<file path="src/rtl/uart_rx_fifo.sv">
// uart_rx_fifo: byte FIFO capturing UART receiver output on rxFinish rising edge; UART_RX_FIFO_FWFT_EN selects first-word fall-through reads
module uart_rx_fifo #(
  parameter int DEPTH = 16
) (
  input  logic                     clk,
  input  logic                     reset,
  input  logic [7:0]               rxData,
  input  logic                     rxFinish,
  input  logic                     rdReq,
  input  logic                     clrOverflow,
  output logic [7:0]               rdData,
  output logic                     rdValid,
  output logic                     empty,
  output logic                     full,
  output logic [$clog2(DEPTH):0]   level,
  output logic                     overflow
);
  localparam int AW = $clog2(DEPTH);
  logic [7:0]  mem [DEPTH];
  logic        fin_q;
  logic [AW:0] wp_q, wp_d, rp_q, rp_d;
  logic        ovf_q, ovf_d;
  logic        wr, rd, push;
  assign empty    = wp_q == rp_q;
  assign full     = (wp_q[AW] != rp_q[AW]) && (wp_q[AW-1:0] == rp_q[AW-1:0]);
  assign level    = wp_q - rp_q;
  assign overflow = ovf_q;
  // strobes and next-state: a pop frees a slot so a full FIFO can still accept a same-cycle push
  always_comb begin
    wr    = rxFinish & ~fin_q;
    rd    = rdReq & ~empty;
    push  = wr & (~full | rd);
    wp_d  = wp_q + (AW+1)'(push);
    rp_d  = rp_q + (AW+1)'(rd);
    ovf_d = (wr & full & ~rd) | (ovf_q & ~clrOverflow);
  end
  // edge detector, pointers and sticky overflow
  always_ff @(posedge clk or posedge reset) begin
    if (reset) begin
      fin_q <= 1'b0;
      wp_q  <= '0;
      rp_q  <= '0;
      ovf_q <= 1'b0;
    end else begin
      fin_q <= rxFinish;
      wp_q  <= wp_d;
      rp_q  <= rp_d;
      ovf_q <= ovf_d;
    end
  end
  // storage array, contents are not reset
  always_ff @(posedge clk) begin
    if (push) mem[wp_q[AW-1:0]] <= rxData;
  end
`ifdef UART_RX_FIFO_FWFT_EN
  assign rdData  = mem[rp_q[AW-1:0]];
  assign rdValid = ~empty;
`else
  logic [7:0] rd_data_q, rd_data_d;
  logic       rd_valid_q;
  // registered read data holds between pops
  always_comb rd_data_d = rd ? mem[rp_q[AW-1:0]] : rd_data_q;
  // read data register and one-cycle valid pulse
  always_ff @(posedge clk or posedge reset) begin
    if (reset) begin
      rd_data_q  <= '0;
      rd_valid_q <= 1'b0;
    end else begin
      rd_data_q  <= rd_data_d;
      rd_valid_q <= rd;
    end
  end
  assign rdData  = rd_data_q;
  assign rdValid = rd_valid_q;
`endif
endmodule

</file>
<file path="config.mk">
export PLATFORM = ihp-sg13g2
export DESIGN_NAME = uart_rx_fifo
export DESIGN_NICKNAME = d
export VERILOG_FILES = /design/src/rtl/uart_rx_fifo.sv
export SDC_FILE = /design/constraint.sdc
export NUM_CORES = 1
export LEC_CHECK = 0
export BUFFER_PORTS_ARGS = -buffer_cell sg13g2_buf_1
export CORE_MARGIN = 35
export CORE_UTILIZATION = 30
export DETAILED_ROUTE_END_ITERATION = 16
export PLACE_DENSITY_LB_ADDON = 0.05
export REMOVE_ABC_BUFFERS = 1
export SLEW_MARGIN = 40
export SYNTH_ARGS = -nofsm -noshare
export SYNTH_HDL_FRONTEND = slang
export SYNTH_SLANG_ARGS = --single-unit
</file>
<file path="constraint.sdc">
create_clock -name clk -period 1.86 [get_ports clk]
set_clock_uncertainty 0.15 [all_clocks]
set_input_delay 0.093 -clock clk [delete_from_list [all_inputs] [get_ports clk]]
set_output_delay 0.093 -clock clk [all_outputs]
set_load 0.03 [all_outputs]
</file>
==> results by group, run 1 <==
Floorplan
  – Core area: 41200 µm²
  – DIE WIDTH: 276 µm
  – Io pins: 30
  – Tap Count: 0
  – Num rows: 53
  – Die area: 76000 µm²
  – Effective utilization at floorplan: 30.8%
  – Die Y: 276 µm

Clock network
  – Root buffer cell: buf_8
  – Num CTS Buffers: 49
  – Clock insertion delay at the later pin of the skew report: 0.37 ns
  – CTS clk-pin slew, worst paths: 0.03 ns
  – Clk sink count: 149
  – H-tree Lvls: 5
  – CTS tree: done
  – CTS max path bufs: 3

Placement
  – RD Place Congestion: 0.476
  – Placed Instances: 655
  – IO Port Bufs: 29
  – Pre-CTS WS: 0.0727 ns
  – Hpwl dp: 19100 µm

Cells and area
  – Antenna Cells: 0
  – Syn-to-layout area delta: 23.6%
  – Finished Layout Cells: 732
  – Share of layout cells above drive strength 1: 10.7%
  – Final #Nets: 736

Pwr
  – Switching pwr: 3.29 mW
  – Flop pwr share: 47.7%
  – Total power: 14.1 mW
  – Clock share of power: 26.3%
  – Sw Share: 23.3%
  – Pint: 10.8 mW
  – Logic gate share of total power: 26.0%
  – Maximum vdd drop: 12.2 mV
  – P_leak: 1700 nW
  – PD cells: 900 nW/µm²

Global route
  – Gr usage total: 4.52%
  – Vias in the first global route: 4815
  – Initial antenna violation count: 0
  – First-pass GRT wire length: 37900 µm
  – Grt total ovfl: 0
  – Largest net degree at the start of global routing: 17

Min path
  – Hold WC Path Type: in2reg
  – HP Start: rxFinish
  – WHS Path Cells: 2
  – Hold endpoint: fin_q

Synth
  – Cell count after synthesis: 481
  – Yosys Warn Count: 1
  – Synth top area share: 57.5%
  – Top post-synthesis cells by count: 149 x dfrbpq_1, 128 x mux2_1, 32 x mux4_1
  – Sequential cell area fraction in the yosys report: 57.5%
  – Distinct cells, synth: 30
  – Synth Register Bits: 149
  – Synthesized cell area: 12700 µm²
  – Post-synth top flop: dfrbpq_1
  – Top cells by area, synth: dfrbpq_1 58%, mux2_1 18%, mux4_1 9.6%
  – Yosys top cell by area: dfrbpq_1
  – Cell with the most instances after synthesis: dfrbpq_1
  – Mapped Avg Cell Area: 26.4 µm²

STA
  – Final Critical Period: 1.75 ns
  – Sum Neg Setup Slack: 0 ns
  – Max-fanout violation count: 1
  – Hold WS: 0.0499 ns
  – Slew @ Worst Pin: 0.404 ns
  – Fmax: 571 MHz
  – Unrepaired setup endpoints after global routing: yes
  – Setup-failing EPs final: 0
  – Max transition margin: 83.9%
  – Crit share post-route: 94.1%
  – Fin. Hold Viols: 0
  – Max Slew Vio Count: 0
  – Final worst slack: 0.109 ns

Setup path
  – Cell count of the worst reg-to-reg path: 8
  – R2r startpoint: rp_q[2]
  – Critical Path RT: 1.62 ns
  – Reg2reg setup slack: 0.12 ns
  – Crit-path max cell delay: 0.21 ns
  – Critical path arrival: 1.51 ns
  – CP max FO: 8
  – Worst-path cell chain: buf_8 -> buf_2 -> nand2b_1 -> a21oi_2 -> o21ai_1 -> a21oi_1 -> xnor2_1 -> buf_4
  – Setup crit start kind: flop
  – Slowest cell on the critical path: dfrbpq_1
  – WS Path Type: reg2out
  – Worst r2r dst: mem[10][5]
  – Critical path endpoint category: output pin

Detailed routing
  – Metal3 WL: 12600 µm
  – WL per Instance: 35.0 µm
  – Drt pass-1 iters: 4
  – WL Metal2: 12900 µm
  – Total wire length: 25600 µm
  – Vias: 4290
  – DRC violation total after the first TritonRoute iteration: 178
  – Via density: 5.86
  – Post-route DRC: 0
  – Routed wl Metal4: 145 µm
  – Count of antenna-violating nets left after detailed routing: 0

Status
  – Failing checks: fanout limit
  – Outcome: finished with violations

Run
  – Max cap viols: 0
[flip-flops by register name (all words and copies together) (netlist names)]
signal    count
rdValid       1
mem         128
rdData        8
rp_q          5
overflow      1
fin_q         1
wp_q          5
[power by group through the flow]
stage / clock [mW] / combinational [mW] / sequential, mW
2_1_floorplan: 0 / 2.46 / 6.89
3_3_place_gp: 0 / 3.58 / 6.80
5_1_grt: 3.94 / 3.97 / 6.86
4_1_cts: 3.77 / 3.66 / 6.76
6_report: 3.71 / 3.67 / 6.74
3_5_place_dp: 0 / 3.59 / 6.80
[cells in the final DEF (no fill, tap or decap), types with 16 or more instances in the layout]
cell | Yosys | final
buf_2 | 21 | 16
buf_1 | 25 | 82
mux2_1 | 128 | 128
xnor2_1 | 16 | 16
buf_8 | 6 | 36
buf_16 | 1 | 16
mux4_1 | 32 | 32
a22oi_1 | 16 | 16
inv_1 | 5 | 16
tiehi | 1 | 128
dfrbpq_1 | 149 | 149
[final cells by class]
cell class | count | area [µm²]
fill | 2506 | 25500
clock buffer | 49 | 1500
sequential | 149 | 7300
inverter | 6 | 38.1
clock inverter | 11 | 59.9
multi-input combinational | 269 | 4750
timing repair buffer | 120 | 1110
tie | 128 | 929
[layer usage]
metal   GRT usage [%]  vias up  part of all wire (%)
Metal1              -     2270                     -
Metal2           10.1     1991                    50
Metal3           8.13       29                    49
Metal4              0        0                  0.57
Metal5              0        -                     0
[cell families after synthesis]
logic type | Yosys count | share of synthesized area (%)
and+or+nand+nor | 52 | 3.99
buffers and inverters | 62 | 5.05
xor gates and xnor gates | 20 | 2.29
other | 1 | 0.0572
AOI/OAI and AO/OA | 37 | 3.18
muxes | 160 | 27.9
DFF | 149 | 57.5
[critical path: cells and delay by family (launching register included)]
family,cells,cell delay [ns]
compound gates,3,0.36
buf+inv,3,0.35
flops,1,0.21
xor+xnor,1,0.12
simple gates,1,0.11
[stage by stage]
| stage | area [µm²] | util, % |
|---|---|---|
| 6_report | 15700 | 38.1 |
| 4_1_cts | 15600 | 37.9 |
| 2_1_floorplan | 13000 | - |
| 3_3_place_gp | 13800 | 33.6 |
| 5_1_grt | 15700 | 38.1 |
| 3_5_place_dp | 13800 | 33.6 |
[worst max-delay path by stage]
| stage | depth (start not counted) | endpoint | startpoint |
|---|---|---|---|
| after floorplan | 6 | rp_q[2] | rp_q[0] |
| after global placement | 7 | mem[13][0] | wp_q[0] |
| after detailed placement | 7 | mem[6][1] | wp_q[0] |
| after CTS | 8 | level[4] | rp_q[0] |
| after global routing | 7 | level[4] | wp_q[1] |
| final | 8 | level[4] | rp_q[0] |
[what timing repair did]
item	CTS	global route
setup buffers	0	4
cloned	0	0
endpoints found under the setup margin	2	24
endpoints found under the hold margin	82	0
pin swaps	0	3
resized for setup	5	9
hold buffers	13	0
(Power assumes the default switching activity.)
==> run 2, diff against run 1 <==
==> constraint.sdc (replaced) <==
create_clock -name clk -period 1.86 [get_ports clk]
set_clock_uncertainty 0.15 [all_clocks]
set_input_delay 0.372 -clock clk [delete_from_list [all_inputs] [get_ports clk]]
set_output_delay 0.372 -clock clk [all_outputs]
set_load 0.03 [all_outputs]
==> run 2 against run 1 <==
Sequential cell count unchanged. Global-route usage barely moved. Non-clock buffer count is 18 lower. Highest routed layer unchanged. The run still ends with fanout limit unresolved. Register-to-register slack better by 0.05 ns. Critical endpoint is now level[3].
==> results by group, run 2 (synthesis results as in run 1) <==
Cells and area
  – Max reg flops: 128 (unchanged)
  – Share of layout cells above drive strength 1: 11.8% (+1.1 points)
  – # fillers: 2499 (-0.28%)
  – Final #Nets: 718 (-2.4%)
  – Most common cell after layout, fill and taps aside: dfrbpq_1
  – Antenna Cells: 0 (unchanged)
  – Most frequent cells in the layout: 146 x dfrbpq_1, 128 x mux2_1, 128 x tiehi, 77 x buf_1, 34 x buf_8
  – Syn-to-layout area delta: 21.6%

STA
  – Max-fanout violation count: 1 (unchanged)
  – Sum Neg Setup Slack: 0 ns (unchanged)
  – Max Slew Vio Count: 0 (unchanged)
  – Max transition margin: 83.3% (-0.60 points)
  – Fmax: 544 MHz (-4.8%)
  – Final Critical Period: 1.84 ns (+0.0877 ns)
  – Unrepaired setup endpoints after global routing: yes
  – Crit share post-route: 98.9% (+4.7 points)
  – Setup-failing EPs final: 0 (unchanged)
  – Fin. Hold Viols: 0 (unchanged)
  – Final worst slack: 0.0213 ns (-0.0877 ns)
  – Slew @ Worst Pin: 0.419 ns (+0.0150 ns)

Clock network
  – CTS tree: done
  – Clock insertion delay at the later pin of the skew report: 0.37 ns (about the same)
  – Clk sink count: 149 (unchanged)
  – CTS clk-pin slew, worst paths: 0.03 ns (about the same)
  – Root buffer cell: buf_8
  – CTS max path bufs: 3 (unchanged)
  – Num CTS Buffers: 49 (unchanged)
  – H-tree Lvls: 5 (unchanged)

Setup path
  – Critical path endpoint category: output pin
  – Critical path arrival: 1.32 ns (-0.19 ns)
  – Critical Path RT: 1.34 ns (-0.28 ns)
  – R2r startpoint: rp_q[0]
  – CP startpoint: wp_q[1]
  – Setup crit start kind: flop
  – WS Path Type: reg2out
  – CP max FO: 3 (-5)

Pwr
  – Total power: 14.1 mW (about the same)
  – P_leak: 1710 nW (+0.80%)
  – Maximum vdd drop: 7.30 mV (-40%)
  – PD cells: 916 nW/µm² (+1.7%)

Detailed routing
  – WL per Instance: 35.7 µm (+1.8%)
  – DRC violation total after the first TritonRoute iteration: 162 (-9.0%)
  – Vias: 4213 (-1.8%)
  – Via density: 5.90 (+0.68%)
  – Post-route DRC: 0 (unchanged)
  – Total wire length: 25500 µm (-0.71%)
  – Count of antenna-violating nets left after detailed routing: 0 (unchanged)
  – Drt pass-1 iters: 4 (unchanged)

Floorplan
  – Die area: 76000 µm² (unchanged)
  – DIE WIDTH: 276 µm (unchanged)
  – Die Y: 276 µm (unchanged)
  – Num rows: 53 (unchanged)
  – Io pins: 30 (unchanged)
  – Tap Count: 0 (unchanged)
  – Core area: 41200 µm² (unchanged)
  – Effective utilization at floorplan: 30.8% (unchanged)

Placement
  – Pre-CTS WS: 0.0605 ns (-0.0121 ns)
  – Hpwl dp: 18500 µm (-3.2%)
  – RD Place Congestion: 0.471 (-1.1%)
  – IO Port Bufs: 29 (unchanged)

Min path
  – HP Start: clrOverflow
  – Hold WC Path Type: in2reg

Global route
  – Grt Metal4 use: 0% (unchanged)
  – Gr usage total: 4.51% (-0.015 points)
  – Most Crowded Layer GR: Metal2
  – Grt total ovfl: 0 (unchanged)
  – Vias in the first global route: 4794 (-0.44%)
  – GR Util Metal3: 8.08% (-0.044 points)
  – Metal2 Use GR: 10.1% (-0.011 points)
  – First-pass GRT wire length: 37900 µm (-0.19%)
  – Initial antenna violation count: 0 (unchanged)
  – Largest net degree at the start of global routing: 17 (unchanged)

Run
  – Max cap viols: 0 (unchanged)

Status
  – Outcome: finished with violations
  – Failing checks: fanout limit
[run 2: area by class of cell]
class	instances	area, µm²	share of cell area (%)
multi-input cells	269	4760	30.9
inverters	6	39.9	0.259
clock buffers	49	1500	9.75
tie cells	128	929	6.02
clock inverters	11	59.9	0.388
flip-flops and latches	149	7300	47.3
repair buffers	102	829	5.37
[run 2: repair_timing]
item,in CTS,in global routing
hold buffers,1,0
resized for setup,11,7
endpoints found under the hold margin,1,0
gates cloned,0,0
endpoints found under the setup margin,4,4
setup buffers,2,3
pin swaps,1,3
[run 2: critical path, stage by stage, from the launching register on]
cell	delay, ns
dfrbpq_2	0.20
buf_8	0.07
nor2b_2	0.10
a21oi_2	0.04
o21ai_1	0.16
xor2_1	0.21
buf_4	0.16
[run 2: per-layer routing]
metal | vias to the layer above | wire [µm]
Metal5 | - | 0
Metal1 | 2227 | -
Metal3 | 18 | 12300
Metal4 | 0 | 93
Metal2 | 1968 | 13000
[run 2: metrics by stage]
step | instance area (µm²) | hold WS [ns] | util [%] | instances
final | 15400 | 0.0645 | 37.5 | 714
after global routing | 15400 | 0.0429 | 37.5 | 714
after CTS | 15400 | 0.0357 | 37.4 | 711
after detailed placement | 13700 | 0.151 | 33.4 | 648
after global placement | 13700 | 0.150 | 33.4 | 648
after floorplan | 13000 | 0.136 | - | 552
[run 2: final timing paths]
kind	to	slack, ns	cells after the start
hold reg to reg	rdData[0]	0.16	1
min in group asynchronous	rp_q[4]	0.19	2
hold / removal	overflow	0.06	3
setup reg to reg	rdData[4]	0.17	6
max in group asynchronous	rdData[0]	1.03	3
setup / recovery	level[3]	0.02	6
[run 2: where the power goes]
group          switching (mW)  total, mW  internal [mW]
sequential              0.475       6.72           6.25
combinational            1.67       3.69           2.02
clock                    1.15       3.72           2.57
total                    3.30       14.1           10.8
==> run 3, diff against run 2 <==
Settings changed: CORE_ASPECT_RATIO set to 1.1.
==> run 3 against run 2 <==
The flow still finishes with violations (fanout limit). Die area barely moved. Final area rose by 0.87%. Sequential share of layout area fell by 0.41 points. Count of clock-buffer cells in the layout did not move. Worst setup slack improved by 0.0073 ns. Via count rose by 0.28%.
==> results by group, run 3 (synthesis results as in run 1) <==
Clock network
  – Clock insertion delay at the later pin of the skew report: 0.37 ns (about the same)
  – CTS max path bufs: 3 (unchanged)
  – Root buffer cell: buf_8
  – Clk sink count: 149 (unchanged)
  – CTS tree: done
  – CTS clk-pin slew, worst paths: 0.03 ns (about the same)
  – Num CTS Buffers: 49 (unchanged)
  – H-tree Lvls: 5 (unchanged)

STA
  – Fmax: 546 MHz (+0.40%)
  – Final worst slack: 0.0286 ns (+0.00732 ns)
  – Max transition margin: 83.2% (about the same)
  – Hold WS: 0.0714 ns (+0.00688 ns)
  – Setup-failing EPs final: 0 (unchanged)
  – Max Slew Vio Count: 0 (unchanged)
  – Slew @ Worst Pin: 0.420 ns (+0.00149 ns)
  – Final Critical Period: 1.83 ns (-0.00732 ns)
  – Sum Neg Setup Slack: 0 ns (unchanged)
  – Fin. Hold Viols: 0 (unchanged)
  – Crit share post-route: 98.5% (-0.39 points)
  – Unrepaired setup endpoints after global routing: yes
  – Max-fanout violation count: 1 (unchanged)

Cells and area
  – Most frequent cells in the layout: 146 x dfrbpq_1, 128 x mux2_1, 128 x tiehi, 82 x buf_1, 38 x buf_8
  – Syn-to-layout area delta: 22.6%
  – Most common cell after layout, fill and taps aside: dfrbpq_1
  – Util after Layout: 37.5% (+0.055 points)
  – # fillers: 2532 (+1.3%)
  – Antenna Cells: 0 (unchanged)
  – Finished Layout Cells: 721 (+0.98%)
  – Max reg flops: 128 (unchanged)
  – Final instance area: 15600 µm² (+0.87%)
  – Share of layout cells above drive strength 1: 11.9% (+0.16 points)
  – Final #Nets: 725 (+0.97%)

Setup path
  – Critical path arrival: 1.31 ns (about the same)
  – Setup crit start kind: flop
  – CP max FO: 3 (unchanged)
  – Critical Path RT: 1.34 ns (about the same)
  – Critical path endpoint category: output pin
  – WS Path Type: reg2out

Floorplan
  – Tap Count: 0 (unchanged)
  – Die Y: 286 µm (+3.6%)
  – DIE WIDTH: 266 µm (-3.5%)
  – Core area: 41500 µm² (+0.72%)
  – Num rows: 56 (+5.7%)
  – Effective utilization at floorplan: 30.6% (-0.22 points)
  – Io pins: 30 (unchanged)
  – Die area: 76000 µm² (about the same)

Placement
  – Hpwl dp: 18400 µm (-0.39%)
  – IO Port Bufs: 29 (unchanged)
  – RD Place Congestion: 0.494 (+4.9%)
  – Placed Instances: 653 (+0.77%)
  – Placed Area: 13800 µm² (+0.63%)
  – Pre-CTS WS: 0.0848 ns (+0.0243 ns)

Run
  – Max cap viols: 0 (unchanged)

Pwr
  – Flop pwr share: 47.6% (about the same)
  – Total power: 14.1 mW (about the same)
  – PD cells: 908 nW/µm² (-0.79%)
  – Logic gate share of total power: 26.3% (+0.2 points)
  – Sw Share: 23.0% (-0.36 points)
  – Switching pwr: 3.25 mW (-1.5%)
  – P_leak: 1720 nW (+0.50%)
  – Maximum vdd drop: 10.1 mV (+39%)
  – Clock share of power: 26.1% (-0.2 points)
  – Pint: 10.9 mW (+0.53%)

Global route
  – Most Crowded Layer GR: Metal2
  – Initial antenna violation count: 0 (unchanged)
  – Grt Metal4 use: 0% (unchanged)
  – GR Util Metal3: 8.34% (+0.26 points)
  – Gr usage total: 4.51% (about the same)
  – Largest net degree at the start of global routing: 17 (unchanged)
  – Vias in the first global route: 4885 (+1.9%)
  – Metal2 Use GR: 9.80% (-0.32 points)
  – First-pass GRT wire length: 37300 µm (-1.4%)
  – Grt total ovfl: 0 (unchanged)

Min path
  – Hold WC Path Type: in2reg

Detailed routing
  – Via density: 5.86 (-0.69%)
  – Routed wl Metal4: 348 µm (+270%)
  – Vias: 4225 (+0.28%)
  – Post-route DRC: 0 (unchanged)
  – WL Metal2: 12200 µm (-6.1%)
  – Drt pass-1 iters: 4 (unchanged)
  – DRC violation total after the first TritonRoute iteration: 121 (-25%)
  – Count of antenna-violating nets left after detailed routing: 0 (unchanged)
  – WL per Instance: 35.0 µm (-1.9%)
  – Total wire length: 25200 µm (-0.89%)
  – Metal3 WL: 12600 µm (+2.5%)

Status
  – Outcome: finished with violations
  – Failing checks: fanout limit
-- run 3: changes by cell type in the layout (fill, tap and decap cells not counted) --
cell / delta
buf_1: +5
buf_4: +4
buf_2: -6
buf_8: +4
-- run 3: what timing repair did --
action | in CTS | in global routing
pin swaps | 4 | 2
setup endpoints to repair | 5 | 7
setup buffers | 2 | 5
hold endpoints to repair | 1 | 0
gates resized for setup | 16 | 11
hold buffers | 1 | 0
-- run 3: area by class of cell --
cell class	count	area, µm²	share of cell area (%)
sequential	149	7300	46.9
multi-input combinational	269	4760	30.6
clock buffer	49	1500	9.66
timing repair buffer	109	963	6.19
tie	128	929	5.97
clock inverter	11	59.9	0.385
inverter	6	39.9	0.256
-- run 3: power groups by stage --
stage / Clock, mW / Combinational, mW / Sequential, mW
2_1_floorplan: 0 / 2.46 / 6.89
3_3_place_gp: 0 / 3.58 / 6.76
3_5_place_dp: 0 / 3.59 / 6.78
4_1_cts: 3.76 / 3.71 / 6.75
5_1_grt: 3.92 / 4.07 / 6.85
6_report: 3.69 / 3.72 / 6.73
-- run 3: worst paths after layout --
| check | from | to | slack (ns) | depth (start not counted) |
|---|---|---|---|---|
| max | wp_q[1] | level[3] | 0.03 | 7 |
| min | clrOverflow | overflow | 0.07 | 3 |
| max reg2reg | wp_q[1] | mem[6][1] | 0.17 | 8 |
| min reg2reg | rdData[2] | rdData[2] | 0.16 | 1 |
| max in group asynchronous | reset | rdData[5] | 1.04 | 3 |
| min in group asynchronous | reset | rp_q[0] | 0.19 | 2 |
-- run 3: per-layer routing --
layer / part of all wire [%] / vias to the layer above
Metal5: 0 / -
Metal3: 50 / 29
Metal1: - / 2257
Metal4: 1.4 / 0
Metal2: 49 / 1939
-- run 3: worst max-delay path, cell delays in order (launching register included) --
cell and delay [ns]:
dfrbpq_2 0.19, buf_8 0.07, nor2b_2 0.12, a21oi_2 0.05, o21ai_1 0.14, buf_2 0.12
xor2_1 0.11, buf_4 0.13
